==> src/rtl/ext_trig_multi_if.sv <==
// ext_trig_multi_if: trigger control/status bundle; master drives run control, channel levels and settings, slave returns run state, pulses and counters
interface ext_trig_multi_if #(
  parameter int N_CH = 4,
  parameter int CNT_W = 32,
  parameter int DEAD_W = 16
);
  logic [N_CH-1:0] trig_in;
  logic [N_CH-1:0] busy_in;
  logic [N_CH-1:0] ch_mask;
  logic start_run;
  logic stop_run;
  logic [1:0] mode;
  logic [4:0] maj_thr;
  logic [DEAD_W-1:0] dead_time;
  logic [CNT_W-1:0] trig_limit;
  logic [4:0] trig_delay;
  logic running;
  logic trig_out;
  logic trig_out_dly;
  logic [CNT_W-1:0] trig_count;
  logic [CNT_W-1:0] veto_count;
  modport master (
    output trig_in, busy_in, ch_mask, start_run, stop_run, mode, maj_thr, dead_time, trig_limit, trig_delay,
    input running, trig_out, trig_out_dly, trig_count, veto_count
  );
  modport slave (
    input trig_in, busy_in, ch_mask, start_run, stop_run, mode, maj_thr, dead_time, trig_limit, trig_delay,
    output running, trig_out, trig_out_dly, trig_count, veto_count
  );
endinterface

==> src/rtl/ext_trig_multi.sv <==
// ext_trig_multi: multi-channel edge-coincidence trigger with busy veto, dead time, run limit and delayed copy; ports clock, reset (async high), bus (ext_trig_multi_if.slave); define EXT_TRIG_MULTI_VETO_CNT_EN to enable veto_count
module ext_trig_multi #(
  parameter int N_CH = 4,
  parameter int CNT_W = 32,
  parameter int DEAD_W = 16
) (
  input logic clock,
  input logic reset,
  ext_trig_multi_if.slave bus
);
  typedef enum logic [1:0] {IDLE, RUN, DEAD} state_t;
  state_t state_q, state_d;
  logic [N_CH-1:0] trig_prev_q, me;
  logic [DEAD_W-1:0] dead_cnt_q, dead_cnt_d;
  logic [CNT_W-1:0] trig_count_q, trig_count_d;
  logic [30:0] dly_q, dly_d;
  logic [4:0] pc, dly_idx;
  logic trig_out_q, coin, veto, halt, accept, clear;
  always_comb begin
    me = bus.trig_in & ~trig_prev_q & bus.ch_mask;
    pc = '0;
    for (int i = 0; i < N_CH; i++) pc = pc + 5'(me[i]);
    coin = bus.mode == 2'd0 ? |me :
           bus.mode == 2'd1 ? (me == bus.ch_mask) && |bus.ch_mask :
           bus.mode == 2'd2 ? (pc >= bus.maj_thr) && |bus.maj_thr : 1'b0;
    veto = |(bus.busy_in & bus.ch_mask);
    clear = state_q == IDLE && bus.start_run && !bus.stop_run;
    halt = bus.stop_run || (trig_count_q == bus.trig_limit && |bus.trig_limit);
    accept = coin && state_q == RUN && !veto && !halt;
    state_d = state_q;
    if (state_q == IDLE) begin
      if (clear) state_d = RUN;
    end else if (halt) state_d = IDLE;
    else if (accept) state_d = DEAD;
    else if (state_q == DEAD && dead_cnt_q == DEAD_W'(1)) state_d = RUN;
    dead_cnt_d = accept ? (|bus.dead_time ? bus.dead_time : DEAD_W'(1)) :
                 state_q == DEAD ? dead_cnt_q - DEAD_W'(1) : dead_cnt_q;
    trig_count_d = clear ? '0 : accept && !(&trig_count_q) ? trig_count_q + CNT_W'(1) : trig_count_q;
    dly_d = {dly_q[29:0], trig_out_q};
    dly_idx = bus.trig_delay - 5'd1;
  end
  always_ff @(posedge clock or posedge reset) begin
    if (reset) begin
      state_q <= IDLE;
      trig_prev_q <= '0;
      dead_cnt_q <= '0;
      trig_count_q <= '0;
      trig_out_q <= 1'b0;
      dly_q <= '0;
    end else begin
      state_q <= state_d;
      trig_prev_q <= bus.trig_in;
      dead_cnt_q <= dead_cnt_d;
      trig_count_q <= trig_count_d;
      trig_out_q <= accept;
      dly_q <= dly_d;
    end
  end
  assign bus.running = state_q != IDLE;
  assign bus.trig_out = trig_out_q;
  assign bus.trig_out_dly = bus.trig_delay == 5'd0 ? trig_out_q : dly_q[dly_idx];
  assign bus.trig_count = trig_count_q;
`ifdef EXT_TRIG_MULTI_VETO_CNT_EN
  logic [CNT_W-1:0] veto_count_q, veto_count_d;
  always_comb begin
    veto_count_d = clear ? '0 :
                   state_q != IDLE && coin && (veto || state_q == DEAD) && !(&veto_count_q) ? veto_count_q + CNT_W'(1) :
                   veto_count_q;
  end
  always_ff @(posedge clock or posedge reset) begin
    if (reset) veto_count_q <= '0;
    else veto_count_q <= veto_count_d;
  end
  assign bus.veto_count = veto_count_q;
`else
  assign bus.veto_count = '0;
`endif
endmodule
==> src/flat_wrapper.sv <==
// flat-port wrapper written by rule: the top's interface ports become plain ports
module ext_trig_multi_flat 
#(
  parameter int N_CH = 4,
  parameter int CNT_W = 32,
  parameter int DEAD_W = 16
)
  (clock, reset, bus_trig_in, bus_busy_in, bus_ch_mask, bus_start_run, bus_stop_run, bus_mode, bus_maj_thr, bus_dead_time, bus_trig_limit, bus_trig_delay, bus_running, bus_trig_out, bus_trig_out_dly, bus_trig_count, bus_veto_count);
  ext_trig_multi_if #(.N_CH(N_CH), .CNT_W(CNT_W), .DEAD_W(DEAD_W)) bus_i ();
  input logic clock;
  input logic reset;
  input wire logic [$bits(bus_i.trig_in)-1:0] bus_trig_in;
  input wire logic [$bits(bus_i.busy_in)-1:0] bus_busy_in;
  input wire logic [$bits(bus_i.ch_mask)-1:0] bus_ch_mask;
  input wire logic [$bits(bus_i.start_run)-1:0] bus_start_run;
  input wire logic [$bits(bus_i.stop_run)-1:0] bus_stop_run;
  input wire logic [$bits(bus_i.mode)-1:0] bus_mode;
  input wire logic [$bits(bus_i.maj_thr)-1:0] bus_maj_thr;
  input wire logic [$bits(bus_i.dead_time)-1:0] bus_dead_time;
  input wire logic [$bits(bus_i.trig_limit)-1:0] bus_trig_limit;
  input wire logic [$bits(bus_i.trig_delay)-1:0] bus_trig_delay;
  output wire logic [$bits(bus_i.running)-1:0] bus_running;
  output wire logic [$bits(bus_i.trig_out)-1:0] bus_trig_out;
  output wire logic [$bits(bus_i.trig_out_dly)-1:0] bus_trig_out_dly;
  output wire logic [$bits(bus_i.trig_count)-1:0] bus_trig_count;
  output wire logic [$bits(bus_i.veto_count)-1:0] bus_veto_count;
  assign bus_i.trig_in = bus_trig_in;
  assign bus_i.busy_in = bus_busy_in;
  assign bus_i.ch_mask = bus_ch_mask;
  assign bus_i.start_run = bus_start_run;
  assign bus_i.stop_run = bus_stop_run;
  assign bus_i.mode = bus_mode;
  assign bus_i.maj_thr = bus_maj_thr;
  assign bus_i.dead_time = bus_dead_time;
  assign bus_i.trig_limit = bus_trig_limit;
  assign bus_i.trig_delay = bus_trig_delay;
  assign bus_running = bus_i.running;
  assign bus_trig_out = bus_i.trig_out;
  assign bus_trig_out_dly = bus_i.trig_out_dly;
  assign bus_trig_count = bus_i.trig_count;
  assign bus_veto_count = bus_i.veto_count;
  ext_trig_multi #(.N_CH(N_CH), .CNT_W(CNT_W), .DEAD_W(DEAD_W)) u_core (.clock(clock), .reset(reset), .bus(bus_i));
endmodule
==> config.mk <==
export PLATFORM = ihp-sg13g2
export DESIGN_NAME = ext_trig_multi_flat
export DESIGN_NICKNAME = d
export VERILOG_FILES = /design/src/rtl/ext_trig_multi_if.sv /design/src/rtl/ext_trig_multi.sv /design/src/flat_wrapper.sv
export SDC_FILE = /design/constraint.sdc
export NUM_CORES = 1
export LEC_CHECK = 0
export CAP_MARGIN = 20
export CORE_MARGIN = 20
export CORE_UTILIZATION = 53
export CTS_BUF_LIST = sg13g2_buf_8
export CTS_CLUSTER_DIAMETER = 40
export DETAILED_ROUTE_END_ITERATION = 16
export DONT_BUFFER_PORTS = 1
export PLACE_DENSITY = 0.82
export SYNTH_ARGS = -nofsm -noshare
export SYNTH_HDL_FRONTEND = slang
export SYNTH_SLANG_ARGS = --single-unit
==> constraint.sdc <==
create_clock -name clock -period 1.86 [get_ports clock]
set_input_delay 0 -clock clock [delete_from_list [all_inputs] [get_ports clock]]
set_output_delay 0 -clock clock [all_outputs]
set_load 0.01 [all_outputs]
# Word level (Yosys, flattened, before mapping)

Cells that the tools add are included.

Logic and storage cells: 72
Output and inout bits: 67
Register bits after elaboration: 86

Reductions and logical operators: 30
Eq/ne operators: 8
Muxes and demuxes: 16
Bitwise gates (word level): 4
$lt $le $gt $ge: 2
Add/sub/neg operators: 6

Operators by type and width:

| kind                                                  | count |
|---|---|
| 2-to-1 mux 32 bit                                     | 2 |
| 2-to-1 mux 16 bit                                     | 3 |
| adder 32 x 1 -> 32 bit (second input constant)        | 1 |
| equality test 32 bit                                  | 1 |
| AND reduction 32 bit                                  | 1 |
| OR reduction 32 bit                                   | 1 |
| equality test 16 x 1 -> 1 bit (second input constant) | 1 |
| OR reduction 16 bit                                   | 1 |
| subtractor 16 x 1 -> 16 bit (second input constant)   | 1 |
| AND 4 bit                                             | 3 |
| OR reduction 4 bit                                    | 3 |
| adder 5 x 1 -> 5 bit                                  | 2 |
| logical AND 1 bit                                     | 10 |
| 2-to-1 mux 2 bit                                      | 5 |
| < comparator 5 x 6 -> 1 bit (second input constant)   | 1 |
| nonzero test 2 bit                                    | 3 |
| binary-select mux 1 bit (select 5 bit)                | 1 |
| greater-or-equal comparator 5 bit                     | 1 |
| zero test 5 bit                                       | 1 |
| 2-to-1 mux 1 bit                                      | 5 |
| OR reduction 5 bit                                    | 1 |
| subtractor 5 x 1 -> 5 bit (second input constant)     | 1 |
| equality test 2 x 1 -> 1 bit (second input constant)  | 2 |
| equality test 2 bit (second input constant)           | 2 |
| other kinds (9)                                       | 13 |

# Depth between registers and ports, before layout

Gate-level depths: netlist (run 1).

Word-level depth: 17
Depth in mapped cells: 12
Depth with buffers taken out: 7

# Least setup slack after synthesis (run 1)

OpenSTA, ideal clock, no wires.

Kind: register to register
From: register u_core.trig_count_q[1] (netlist: u_core.bus.trig_count[1])
To: register u_core.trig_count_q[16] (netlist: u_core.bus.trig_count[16])
Arrival: 1.386 ns
Clock period less this slack: 1.508 ns
Data required time: 1.738 ns
Path buffers: 5
Cell stages (with the launch flop): 12
Setup slack: 0.352 ns
Cells stage by stage: dfrbpq_1 > buf_8 > nand4_1 > nor4_2 > buf_4 > nand3_1 > buf_4 > nor2b_2 > buf_8 > buf_8 > or4_1 > mux2_1

Longest elaborated chain between the ends: 7

RTL lines:

| item                                                           | line                 | source |
|---|---|---|
| from (decl)                                                    | ext_trig_multi.sv:15 | `logic [CNT_W-1:0] trig_count_q, trig_count_d;` |
| from (signal assigned)                                         | ext_trig_multi.sv:54 | `trig_count_q <= trig_count_d;` |
| branches (longest 7 deep; another with adder 32 x 1 -> 32 bit) | --                   |  |

Parallel ways; which one is timed is not known. The select of a mux whose other input is x is not followed.
A chain may end at the register's enable or synchronous reset.

# Worst setup path in the final report (run 1)

From: register u_core.trig_prev_q[0]
To: register u_core.trig_count_q[18] (netlist: u_core.bus.trig_count[18])

Longest elaborated chain between the ends: 16

RTL lines:

| item                                  | line                 | source |
|---|---|---|
| from (decl)                           | ext_trig_multi.sv:13 | `logic [N_CH-1:0] trig_prev_q, me;` |
| from (signal assigned)                | ext_trig_multi.sv:52 | `trig_prev_q <= bus.trig_in;` |
| NOT 4 bit *                           | ext_trig_multi.sv:20 | `me = bus.trig_in & ~trig_prev_q & bus.ch_mask;` |
| AND 4 bit * (2 in series)             | ext_trig_multi.sv:20 |  |
| adder 1 x 1 -> 2 bit                  | ext_trig_multi.sv:22 | `for (int i = 0; i < N_CH; i++) pc = pc + 5'(me[i]);` |
| adder 5 x 1 -> 5 bit (2 in series)    | ext_trig_multi.sv:22 |  |
| greater-or-equal comparator 5 bit     | ext_trig_multi.sv:25 | `bus.mode == 2'd2 ? (pc >= bus.maj_thr) && \|bus.maj_thr : 1'b0;` |
| logical AND 1 bit                     | ext_trig_multi.sv:25 |  |
| 2-to-1 mux 1 bit                      | ext_trig_multi.sv:25 |  |
| 2-to-1 mux 1 bit                      | ext_trig_multi.sv:24 | `bus.mode == 2'd1 ? (me == bus.ch_mask) && \|bus.ch_mask :` |
| 2-to-1 mux 1 bit *                    | ext_trig_multi.sv:23 | `coin = bus.mode == 2'd0 ? \|me :` |
| logical AND 1 bit * (3 in series)     | ext_trig_multi.sv:29 | `accept = coin && state_q == RUN && !veto && !halt;` |
| logical AND 1 bit *                   | ext_trig_multi.sv:38 | `trig_count_d = clear ? '0 : accept && !(&trig_count_q) ? trig_count_q + CNT_W'(1) : trig_count_q;` |
| nonzero test 2 bit (no source line) * | --                   |  |

Mark *: on every way between the ends. The rest lies on a longest branch, timed or not.

==> flow_metrics.py, run 1 <==
metrics = {
    "yosys": {
        "yosys.area.top_type": "dfrbpq_1",
        "synth-seq-area-share_pct": 42.04,
        "yosysMostFrequentCell": "dfrbpq_1",
        "synth_top_cells_by_count": "dfrbpq_1, buf_1, nand2_1",
        "syn_area_um2": 10020,
        "syn_inst": 657,
        "yosys.area.top_type_share_pct": 42.04,
        "synthTopCellsByArea": "dfrbpq_1, xor2_1, buf_1",
        "synth_area_per_cell_um2": 15.26,
        "synth-seq-cells": 86,
        "synth.distinct_cells": 36,
        "synth_flop_cell": "dfrbpq_1",
        "synth_warnings": 1,
    },
    "grt": {
        "grt_first_pass_wirelength_mm": 34.95,
        "grt_usage_pct": 9.683,
        "grt_pass1_vias": 5106,
        "grt_overflow": 0,
        "grt_max_degree": 20,
        "antenna_found_initial": 0,
    },
    "power_and_ir_drop": {
        "power.total_mw": 4.604,
        "peakVddDrop_uv": 5270,
        "leakagePower_nw": 509.7,
        "p_per_area_nw_per_um2": 425.0,
    },
    "status": {
        "violations": "fanout limit",
        "status": "finished, violations left",
    },
    "cts": {
        "cts_max_path_buffers": 2,
        "clk_pin_slew_ns": 0.03,
        "root_buffer": "buf_8",
        "htree_levels": 4,
        "cts_made_buffers": 17,
        "clock_sinks": 86,
        "cts_tree": "done",
        "clk_latency_ns": 0.23,
    },
    "floorplanning": {
        "tap_cells": 0,
        "die_x_um": 177.5,
        "row_count": 35,
        "io_pins": 143,
        "dieHeight_um": 177.5,
        "start_util_pct": 55.18,
        "core_um2": 18160,
        "dieArea_um2": 31510,
    },
    "worst_setup_path": {
        "cp_slowest_stage_delay_ns": 0.23,
        "start_kind": "flop",
        "endpoint_kind": "flop",
        "crit_type": "reg -> reg",
        "cp.arrival_ns": 1.84,
        "worstPathRequired_ns": 1.97,
        "timing.rr.start": "u_core.trig_prev_q[0]",
        "crit_path_top_delay_cell": "nand3b_1",
        "path_max_fanout": 7,
        "crit_chain": "nand3b_1, o21ai_1, a22oi_1, a221oi_1, a21oi_2, buf_4, nor4_2, mux2_1",
        "cp-startpoint": "u_core.trig_prev_q[0]",
    },
    "place": {
        "pre_cts_ws_ns": 0.1473,
        "numPortBuffers": 0,
        "place.gp.congestion": 0.5726,
        "dpl_cell_area_um2": 10020,
        "dp_hpwl_mm": 17.49,
    },
    "sta": {
        "finalHoldViolations": 0,
        "final.period_utilization_pct": 92.94,
        "tns_ns": 0,
        "grt_setup_unrepaired": "no",
        "max_freq_mhz": 578.5,
        "setup_violations": 0,
        "drv_fanout": 1,
        "fin_skew_ns": 0.006262,
        "fin_ws_ns": 0.1313,
        "tightest_slew_ns": 0.2923,
        "hold_ws_ns": 0.003340,
        "max_slew_margin_pct": 88.34,
        "fin_crit_ns": 1.729,
        "slew_viol_final": 0,
    },
    "hold_path": {
        "hp-start": "bus_mode[0]",
        "hold_class": "in -> reg",
    },
    "cells_and_area": {
        "diodes": 0,
        "postLayoutCellArea_um2": 10830,
        "fin_nets": 794,
        "drive_above_1_share_pct": 7.163,
        "syn_to_final_growth_pct": 8.092,
    },
    "routing": {
        "wl_per_cell_um": 31.19,
        "drc": 0,
        "via_per_inst": 6.974,
        "firstDrtPassIters": 5,
        "ant_nets": 0,
        "wl_mm": 22.64,
        "drt_first_iter_violations": 380,
        "via_count": 5063,
    },
    "job": {
        "cap_violations": 0,
    },
}
layer usage:
layer	GRT usage, %	up-vias	wire length, µm
Metal1	-	2441	-
Metal2	23.35	2379	10870
Metal3	15.69	229	10440
Metal4	0.6373	14	1256
Metal5	0	-	72
kinds of logic after synthesis:
logic type	count (synthesis)	synth area share (%)
AOI/OAI and AO/OA	91	9.084
xor gates and xnor gates	39	5.648
buffers and inverters	106	9.124
DFF	86	42.04
muxes	16	2.897
other	1	0.07241
and+or+nand+nor	318	31.14
repair_timing:
action,in CTS,in global routing
setup buffers,0,0
hold buffers,20,1
endpoints found under the setup margin,0,14
hold endpoints to repair,23,1
gates resized for setup,0,6
cells in the final DEF (no fill, tap or decap), types with 2 or more instances in the layout:
master         instances
nand2b_1              23
nand4_1               14
a21o_1                 5
nor2b_1                7
a21oi_1               31
mux2_1                16
dfrbpq_2               4
xnor2_1                4
and4_1                 4
nor2_1                49
tielo                 32
nor2_2                 2
or4_1                 22
or2_1                  9
or3_1                  3
nand2_1               52
dlygate4sd3_1         21
xor2_1                35
inv_1                 33
a221oi_1               7
nand3_1               37
buf_2                 11
dfrbpq_1              82
nor3_1                21
o21ai_1               35
and2_1                20
buf_8                 17
and3_1                 2
nand3b_1               6
nor4_2                12
buf_1                 61
a22oi_1               11
nor4_1                32
worst max-delay path, delay by kind of cell (launching register included):
kind / cells / cell delay, ns
simple gates: 2 / 0.41
buf+inv: 1 / 0.15
compound gates: 4 / 0.66
flops: 1 / 0.17
mux: 1 / 0.20
per-stage QoR:
step | util (%) | instances
5_1_grt | 59.65 | 726
6_report | 59.65 | 726
3_3_place_gp | 55.14 | 678
4_1_cts | 59.45 | 725
2_1_floorplan | - | 688
3_5_place_dp | 55.14 | 678
report_power, final:
group	total [mW]	switching [mW]	internal (mW)
clock	1.19	0.505	0.682
combinational	0.542	0.296	0.247
sequential	2.87	0.107	2.77
total	4.60	0.908	3.70
worst paths after layout:
| path | endpoint | depth (start not counted) | slack, ns |
|---|---|---|---|
| min in group asynchronous | u_core.bus.trig_count[13] | 1 | 0.10 |
| hold / removal | u_core.bus.trig_out | 3 | 0.003 |
| setup / recovery | u_core.bus.trig_count[18] | 8 | 0.13 |
| max in group asynchronous | u_core.dly_q[5] | 3 | 1.25 |
| hold reg to reg | u_core.dly_q[6] | 0 | 0.20 |
| setup reg to reg | u_core.bus.trig_count[18] | 8 | 0.13 |
sequential cells by signal, summed over array words and instances, names as in the netlist:
name / cells
u_core.dead_cnt_q: 16
u_core.bus.trig_count: 32
u_core.trig_prev_q: 4
u_core.bus.trig_out: 1
u_core.dly_q: 31
u_core.state_q: 2
cell type report:
class                           instances  area (µm²)
Clock buffer                           17       401.0
Tie cell                               32       232.2
Multi-Input combinational cell        464        4901
Fill cell                             959        7328
Clock inverter                         10       54.43
Timing Repair Buffer                   94       899.9
Inverter                               23       125.2
Sequential cell                        86        4220
Power figures use the tool's default switching activity.
==> inputs of run 2 (changes only) <==
- CORE_MARGIN: 20 -> unset
==> run 2 against run 1 <==
The flow still finishes with violations (fanout limit). Die area down 5.6%. Sequential cell count unchanged. Clock power about the same. Final cell count up 1.4%. Sequential share of layout area down 0.36 points. Highest routed layer is now Metal4.
==> flow_metrics.py, run 2 (synthesis results as in run 1) <==
metrics = {
    "sta": {
        "slew_viol_final": 0,
        "setup_violations": 0,
        "fin_crit_ns": 1.734,
        "max_freq_mhz": 576.7,
        "max_slew_margin_pct": 88.93,
        "tightest_slew_ns": 0.2775,
        "final.period_utilization_pct": 93.22,
        "fin_skew_ns": 0.006418,
        "finalHoldViolations": 0,
        "drv_fanout": 1,
        "fin_ws_ns": 0.1261,
        "grt_setup_unrepaired": "no",
        "tns_ns": 0,
    },
    "cells_and_area": {
        "syn_to_final_growth_pct": 8.906,
        "diodes": 0,
        "postLayoutCellArea_um2": 10920,
        "final_util_pct": 58.64,
        "drive_above_1_share_pct": 6.522,
        "largest_reg_flops": 32,
        "fin_nets": 804,
        "final_cell_mix": "dfrbpq_1, buf_1, nand2_1, nor2_1, nand3_1",
        "mostFrequentLayoutCell": "dfrbpq_1",
    },
    "place": {
        "pre_cts_ws_ns": 0.03165,
        "dp_hpwl_mm": 17.07,
        "numPortBuffers": 0,
        "place.gp.congestion": 0.5867,
        "dpl_cell_area_um2": 10050,
    },
    "routing": {
        "routed-wl-metal3_mm": 10.20,
        "wl_mm": 22.02,
        "metal2_length_mm": 11.03,
        "wl_per_cell_um": 29.92,
        "dr_wl_metal4_um": 795,
        "drc": 0,
        "firstDrtPassIters": 4,
        "drt_first_iter_violations": 319,
        "via_per_inst": 6.717,
        "ant_nets": 0,
        "via_count": 4944,
    },
    "floorplanning": {
        "dieHeight_um": 172.5,
        "io_pins": 143,
        "start_util_pct": 53.84,
        "die_x_um": 172.5,
        "tap_cells": 0,
        "dieArea_um2": 29760,
        "core_um2": 18620,
        "row_count": 36,
    },
    "power_and_ir_drop": {
        "peakVddDrop_uv": 5129,
        "p_per_area_nw_per_um2": 420.9,
        "leakagePower_nw": 535.6,
        "power.total_mw": 4.594,
    },
    "cts": {
        "clk_pin_slew_ns": 0.03,
        "clock_sinks": 86,
        "root_buffer": "buf_8",
        "cts_tree": "done",
        "clk_latency_ns": 0.23,
        "htree_levels": 4,
        "cts_made_buffers": 17,
        "cts_max_path_buffers": 2,
    },
    "grt": {
        "grt_usage_pct": 9.896,
        "grt_overflow": 0,
        "grt_max_degree": 20,
        "grt_first_pass_wirelength_mm": 33.57,
        "antenna_found_initial": 0,
        "grt_pass1_vias": 4970,
    },
    "worst_setup_path": {
        "endpoint_kind": "flop",
        "crit_buf_inv": 2,
        "start_kind": "flop",
        "cp_slowest_stage_delay_ns": 0.22,
        "worstPathRequired_ns": 1.97,
        "path_max_fanout": 8,
        "cpLargestDelayFamily": "compound AO/OA/AOI/OAI gates",
        "crit_type": "reg -> reg",
        "crit_path_top_delay_cell": "buf_1",
        "cp.arrival_ns": 1.84,
        "crit_chain": "nand3b_1, buf_4, o21ai_1, a22oi_1, a221oi_1, a21oi_2, buf_1, nor4_2, mux2_1",
    },
    "status": {
        "status": "finished, violations left",
        "violations": "fanout limit",
    },
    "job": {
        "cap_violations": 0,
    },
    "hold_path": {
        "hold_class": "in -> reg",
    },
}
run 2: cell count changes in the layout (fill, tap and decap cells not counted):
cell	change
dlygate4sd3_1	-1
nor3_2	+1
dfrbpq_2	-4
nor3_1	-1
buf_2	-2
buf_4	+1
buf_1	+11
buf_8	+1
a21o_2	-1
a21o_1	+1
dfrbpq_1	+4
run 2: what timing repair did:
action,in CTS,in global routing
hold buffers,20,0
endpoints found under the setup margin,0,49
setup buffers,0,5
resized for setup,0,2
hold endpoints to repair,27,0
run 2: per-stage QoR:
step / hold slack (ns) / instances
after floorplan: 0.03223 / 688
after global placement: 0.03277 / 682
after detailed placement: 0.03283 / 682
after CTS: 0.001465 / 729
after global routing: 0.01055 / 736
final: 0.003892 / 736
run 2: cell type report:
cell class | instances | area [µm²]
tie cells | 32 | 232.2
fillers | 991 | 7700
clock inverters | 10 | 54.43
repair buffers | 104 | 983.4
inverters | 23 | 125.2
flip-flops and latches | 86 | 4213
clock buffers | 17 | 401.0
multi-input cells | 464 | 4906
run 2: path summary, 6_finish.rpt:
check	start	end	slack [ns]	depth (start not counted)
max	u_core.trig_prev_q[0]	u_core.bus.trig_count[23]	0.13	9
min	bus_stop_run	u_core.dead_cnt_q[14]	0.004	3
max reg2reg	u_core.trig_prev_q[0]	u_core.bus.trig_count[23]	0.13	9
min reg2reg	u_core.dly_q[6]	u_core.dly_q[7]	0.20	0
max in group asynchronous	reset	u_core.dead_cnt_q[10]	1.16	4
min in group asynchronous	reset	u_core.bus.trig_count[16]	0.09	1
run 2: tightest hold or removal path: cells and delay by family:
kind,cells,cell delay [ns]
AOI/OAI and AO/OA,2,0.16
and+or+nand+nor,1,0.03
run 2: report_power, final:
group / internal (mW) / switching (mW) / total [mW]
sequential: 2.77 / 0.108 / 2.88
clock: 0.682 / 0.495 / 1.18
combinational: 0.247 / 0.294 / 0.542
run 2: metal layers:
layer / global-route usage, % / share of wire [%] / vias up
Metal1: - / - / 2457
Metal2: 24.04 / 50 / 2339
Metal3: 16.17 / 46 / 148
Metal4: 0.1842 / 3.6 / 0
Metal5: 0 / 0 / -
